==> config.mk <==
export PLATFORM = asap7
export DESIGN_NAME = iir
export DESIGN_NICKNAME = d
export VERILOG_FILES = /design/src/rtl/iir.sv
export SDC_FILE = /design/constraint.sdc
export NUM_CORES = 2
export LEC_CHECK = 0
export BUFFER_PORTS_ARGS = -buffer_cell BUFx3_ASAP7_75t_R
export CORE_MARGIN = 1.5
export CORE_UTILIZATION = 40
export CORNER = WC
export CTS_CLUSTER_DIAMETER = 5
export DETAILED_ROUTE_END_ITERATION = 7
export PLACE_DENSITY = 0.55
export SLEW_MARGIN = 15
export SYNTH_ARGS = -nofsm -noshare
export SYNTH_HDL_FRONTEND = slang
export SYNTH_SLANG_ARGS = --single-unit
==> constraint.sdc <==
# times in ps, capacitances in fF
create_clock -name clk -period 2450 [get_ports clk]
set_clock_uncertainty 20 [all_clocks]
set_input_delay 122.5 -clock clk [delete_from_list [all_inputs] [get_ports clk]]
set_output_delay 122.5 -clock clk [all_outputs]
set_load 1 [all_outputs]
==> src/rtl/iir.sv <==
// iir: direct-form-I biquad for signed audio samples, one sample per clock.
// The output is rounded half-up, saturated and registered; the feedback state reuses the saturated output.
module iir #(
  parameter int WD_IN = 24,
  parameter int WD_OUT = 24,
  parameter int WD_COEF = 24,
  parameter int FRAC = 22,
  parameter logic signed [WD_COEF-1:0] B0 = 409495,
  parameter logic signed [WD_COEF-1:0] B1 = 818989,
  parameter logic signed [WD_COEF-1:0] B2 = 409495,
  parameter logic signed [WD_COEF-1:0] A1 = -3954428,
  parameter logic signed [WD_COEF-1:0] A2 = 1398101
) (
  input  logic                     clk,
  input  logic                     reset_n,
  input  logic signed [WD_IN-1:0]  data_in,
  output logic signed [WD_OUT-1:0] data_out
);
  // Four guard bits leave headroom for five full-scale products plus the rounding offset.
  localparam int WA = (WD_IN > WD_OUT ? WD_IN : WD_OUT) + WD_COEF + 4;
  localparam logic signed [WA-1:0] HALF = WA'(1) <<< (FRAC - 1);
  localparam logic signed [WA-1:0] MAXV = WA'((64'sd1 <<< (WD_OUT - 1)) - 1);
  localparam logic signed [WA-1:0] MINV = -MAXV - 1;
  logic signed [WD_IN-1:0] r_x1, r_x2;
  logic signed [WD_OUT-1:0] r_y1, r_y2;
  logic signed [WD_IN+WD_COEF-1:0] w_p0, w_p1, w_p2;
  logic signed [WD_OUT+WD_COEF-1:0] w_pa1, w_pa2;
  logic signed [WA-1:0] w_acc, w_rnd;
  logic signed [WD_OUT-1:0] w_sat;
  always_comb begin
    w_p0 = data_in * B0;
    w_p1 = r_x1 * B1;
    w_p2 = r_x2 * B2;
    w_pa1 = r_y1 * A1;
    w_pa2 = r_y2 * A2;
    w_acc = WA'(w_p0) + WA'(w_p1) + WA'(w_p2) - WA'(w_pa1) - WA'(w_pa2);
    w_rnd = (w_acc + HALF) >>> FRAC;
    w_sat = w_rnd > MAXV ? MAXV[WD_OUT-1:0] : w_rnd < MINV ? MINV[WD_OUT-1:0] : w_rnd[WD_OUT-1:0];
  end
  always_ff @(posedge clk or negedge reset_n) begin
    if (!reset_n) begin
      r_x1 <= '0;
      r_x2 <= '0;
      r_y1 <= '0;
      r_y2 <= '0;
    end else begin
      r_x1 <= data_in;
      r_x2 <= r_x1;
      r_y1 <= w_sat;
      r_y2 <= r_y1;
    end
  end
  assign data_out = r_y1;
endmodule

==> flow_metrics.py <==
metrics = {
    "floorplanning": {
        "die_x_um": 46.4,
        "core_um2": 1870,
        "ioPinCount": 50,
        "rows": 160,
        "initial_utilization_pct": 40.2,
        "dieArea_um2": 2150,
        "die_h_um": 46.4,
    },
    "placed_design": {
        "numPortBuffers": 49,
        "dpl.hpwl_mm": 19.6,
        "place.gp.congestion": 0.645,
        "dpl-instance-area_um2": 799,
    },
    "timing": {
        "final-setup-viol-count": 24,
        "timing.fmax_mhz": 353,
        "slew_viol_final": 0,
        "tightest_slew_ps": 260,
        "slew_headroom_pct": 18.6,
        "final.setup.worst_slack_ps": -379,
        "final.setup.tns_ps": -8779,
        "grt_setup_unrepaired": "true",
        "post-route-min-period_ps": 2829,
        "timing.final.crit_share_pct": 115,
        "hold_viol_final": 0,
    },
    "worst_setup_path": {
        "required_ps": 2477,
        "worstSetupPathType": "flip-flop to flip-flop",
        "worstPathArrival_ps": 2856,
        "r2r_slack_ps": -379,
        "start_kind": "flip-flop",
        "cp_max_fo": 5,
        "r2r_cells": 52,
        "max_stage_delay_ps": 105,
        "rr_startpoint": "data_out[8]$_DFF_PN0_",
        "r2r-end": "data_out[20]$_DFF_PN0_",
        "worst_path_most_repeated_cell": "FAx1",
        "slowest_stage": "DFFASRHQNx1",
        "endpoint_kind": "flip-flop",
    },
    "finish": {
        "area_growth_pct": 6.93,
        "final_cell_mix": "INVx1 (1969), FAx1 (1238), XNOR2x2 (729), BUFx2 (547), AND2x2 (326)",
        "stdcell_area_um2": 805,
        "drive_gt1_share_pct": 35.4,
        "final_common_cell": "INVx1",
        "fin_nets": 8380,
        "fillers": 9880,
        "antenna_cells": 0,
    },
    "clocking": {
        "htreeDepth": 3,
        "cts_buffers": 9,
        "clk_pin_slew_ps": 24,
        "cts.sinks": 96,
        "cts_root_buf": "BUFx16f",
        "clkLatencyLatePin_ps": 81,
        "cts_tree": "done",
        "cts.path.max_buffers": 2,
    },
    "drt": {
        "routed_wl_mm": 22.1,
        "final_antenna_net_count": 0,
        "viasPerCell": 7.27,
        "first_pass_iters": 5,
        "drt-initial-drc-count": 1683,
        "routedWlPerCell_um": 2.94,
        "vias": 54700,
        "drc_errors": 0,
    },
    "outcome": {
        "violations": "negative setup slack",
        "status": "finished with violations",
    },
    "global_routing": {
        "grtUsageTotal_pct": 12.3,
        "grt_overflow": 0,
        "grt_pass1_wl_mm": 32.1,
        "gr-max-usage-layer": "M2",
        "m4_usage_pct": 3.76,
        "grt_max_degree": 53,
        "gr-usage-m3_pct": 25.7,
        "use_m2_pct": 28.5,
        "grt_pass1_vias": 50500,
    },
    "job": {
        "maxCapViolations": 0,
    },
    "logic_synthesis": {
        "synth-async-reset-ratio_pct": 100,
        "synth_seq_cells": 96,
        "synth_ff_type": "DFFASRHQNx1",
        "syn_area_um2": 753,
        "ys_types": 49,
        "yosysWarnings": 1,
        "synth_area_per_cell_um2": 0.114,
        "synth-seq-area-share_pct": 4.83,
        "synth_cells": 6625,
    },
    "hold_path": {
        "hold_path_class": "input pin to async pin",
    },
}
## repair_timing
action | CTS | global route
gates resized for setup | 9 | 1
setup buffers | 9 | 5
pin swaps | 14 | 1
gates cloned | 2 | 0
endpoints found under the setup margin | 24 | 24
hold buffers | 0 | 0
## critical path, delay by kind of cell (launching register included)
family,cells,cell delay (ps)
adder cells (fa/ha/maj),15,1160
buffers and inverters,14,477
flip-flops,1,105
AND/OR/NAND/NOR,3,88
XOR/XNOR,7,382
AO/OA/AOI/OAI,13,556
## worst max-delay path by stage
| stage | from | endpoint | slack (ps) | cells after the start |
|---|---|---|---|---|
| 3_3_place_gp | data_out[8]$_DFF_PN0_ | data_out[6]$_DFF_PN0_ | -363 | 50 |
| 4_1_cts | data_out[8]$_DFF_PN0_ | data_out[1]$_DFF_PN0_ | -358 | 50 |
| 2_1_floorplan | data_out[6]$_DFF_PN0_ | data_out[14]$_DFF_PN0_ | -302 | 53 |
| 6_report | data_out[8]$_DFF_PN0_ | data_out[20]$_DFF_PN0_ | -379 | 52 |
| 5_1_grt | data_out[6]$_DFF_PN0_ | data_out[20]$_DFF_PN0_ | -480 | 51 |
| 3_5_place_dp | data_out[8]$_DFF_PN0_ | data_out[10]$_DFF_PN0_ | -371 | 50 |
## routing by layer
metal	vias to the layer above	wire length, µm
M2	32800	7520
M4	229	2940
M1	17500	-
M3	4084	11200
M7	-	30
M5	6	440
M6	2	6
## final cells by class
type	instances	area (µm²)	area share [%]
multi-input cells	4213	605	75.2
clock inverters	6	1.50	0.186
clock buffers	10	3.06	0.380
well taps	401	11.7	1.45
flip-flops and latches	96	36.4	4.52
tie cells	96	4.20	0.521
inverters	1982	86.9	10.8
repair buffers	718	56.3	7.00
## synth_stat cells, types with 9 or more instances
cell,count,area [µm²]
INVx1,1974,86.3
FAx1,1238,253
XNOR2x2,729,117
AND2x2,326,28.5
BUFx2,324,23.6
XOR2x2,239,38.3
AO21x1,221,19.3
NAND2x1,217,19.0
NOR2x1,211,18.5
OR3x1,152,13.3
OA21x2,145,14.8
OR2x2,138,12.1
AND3x1,119,10.4
DFFASRHQNx1,96,36.4
MAJx2,95,12.5
OA211x2,57,6.65
OAI21x1,43,5.02
AO221x1,40,5.83
AOI21x1,38,4.43
AO32x1,37,4.32
AND4x1,29,2.96
AO22x1,23,3.02
AO21x2,19,1.94
OAI22x1,14,2.04
OA22x2,13,1.90
AND5x1,11,1.28
AOI211x1,9,1.57
## cells by family (layout without fill, tap and decap cells)
| logic type | Yosys count | in the layout | synth area share, % |
|---|---|---|---|
| buffers and inverters | 2315 | 2716 | 14.8 |
| adders and majority gates | 1333 | 1333 | 35.2 |
| and+or+nand+nor | 1227 | 1227 | 14.5 |
| xor gates and xnor gates | 974 | 974 | 20.8 |
| AOI/OAI and AO/OA | 679 | 679 | 9.87 |
| DFF | 96 | 96 | 4.83 |
| other | 1 | 96 | 0.00581 |
## stage by stage
step / setup WS [ps] / util [%] / hold WS (ps) / cells
6_report: -379 / 43.0 / 42.8 / 7522
2_1_floorplan: -302 / - / 74.3 / 6720
3_5_place_dp: -371 / 42.7 / 98.4 / 7489
4_1_cts: -358 / 43.0 / 31.3 / 7516
5_1_grt: -480 / 43.0 / 37.1 / 7522
3_3_place_gp: -363 / 42.6 / 96.8 / 7483
## state kept, by name, summed over array words and instances, names as in the netlist
name / cells
r_x2: 24
r_y2: 24
r_x1: 24
data_out: 24
Power is left out: the tool's default activity adds up to more than one toggle a clock period on the data nets, which glitch-free logic cannot reach.
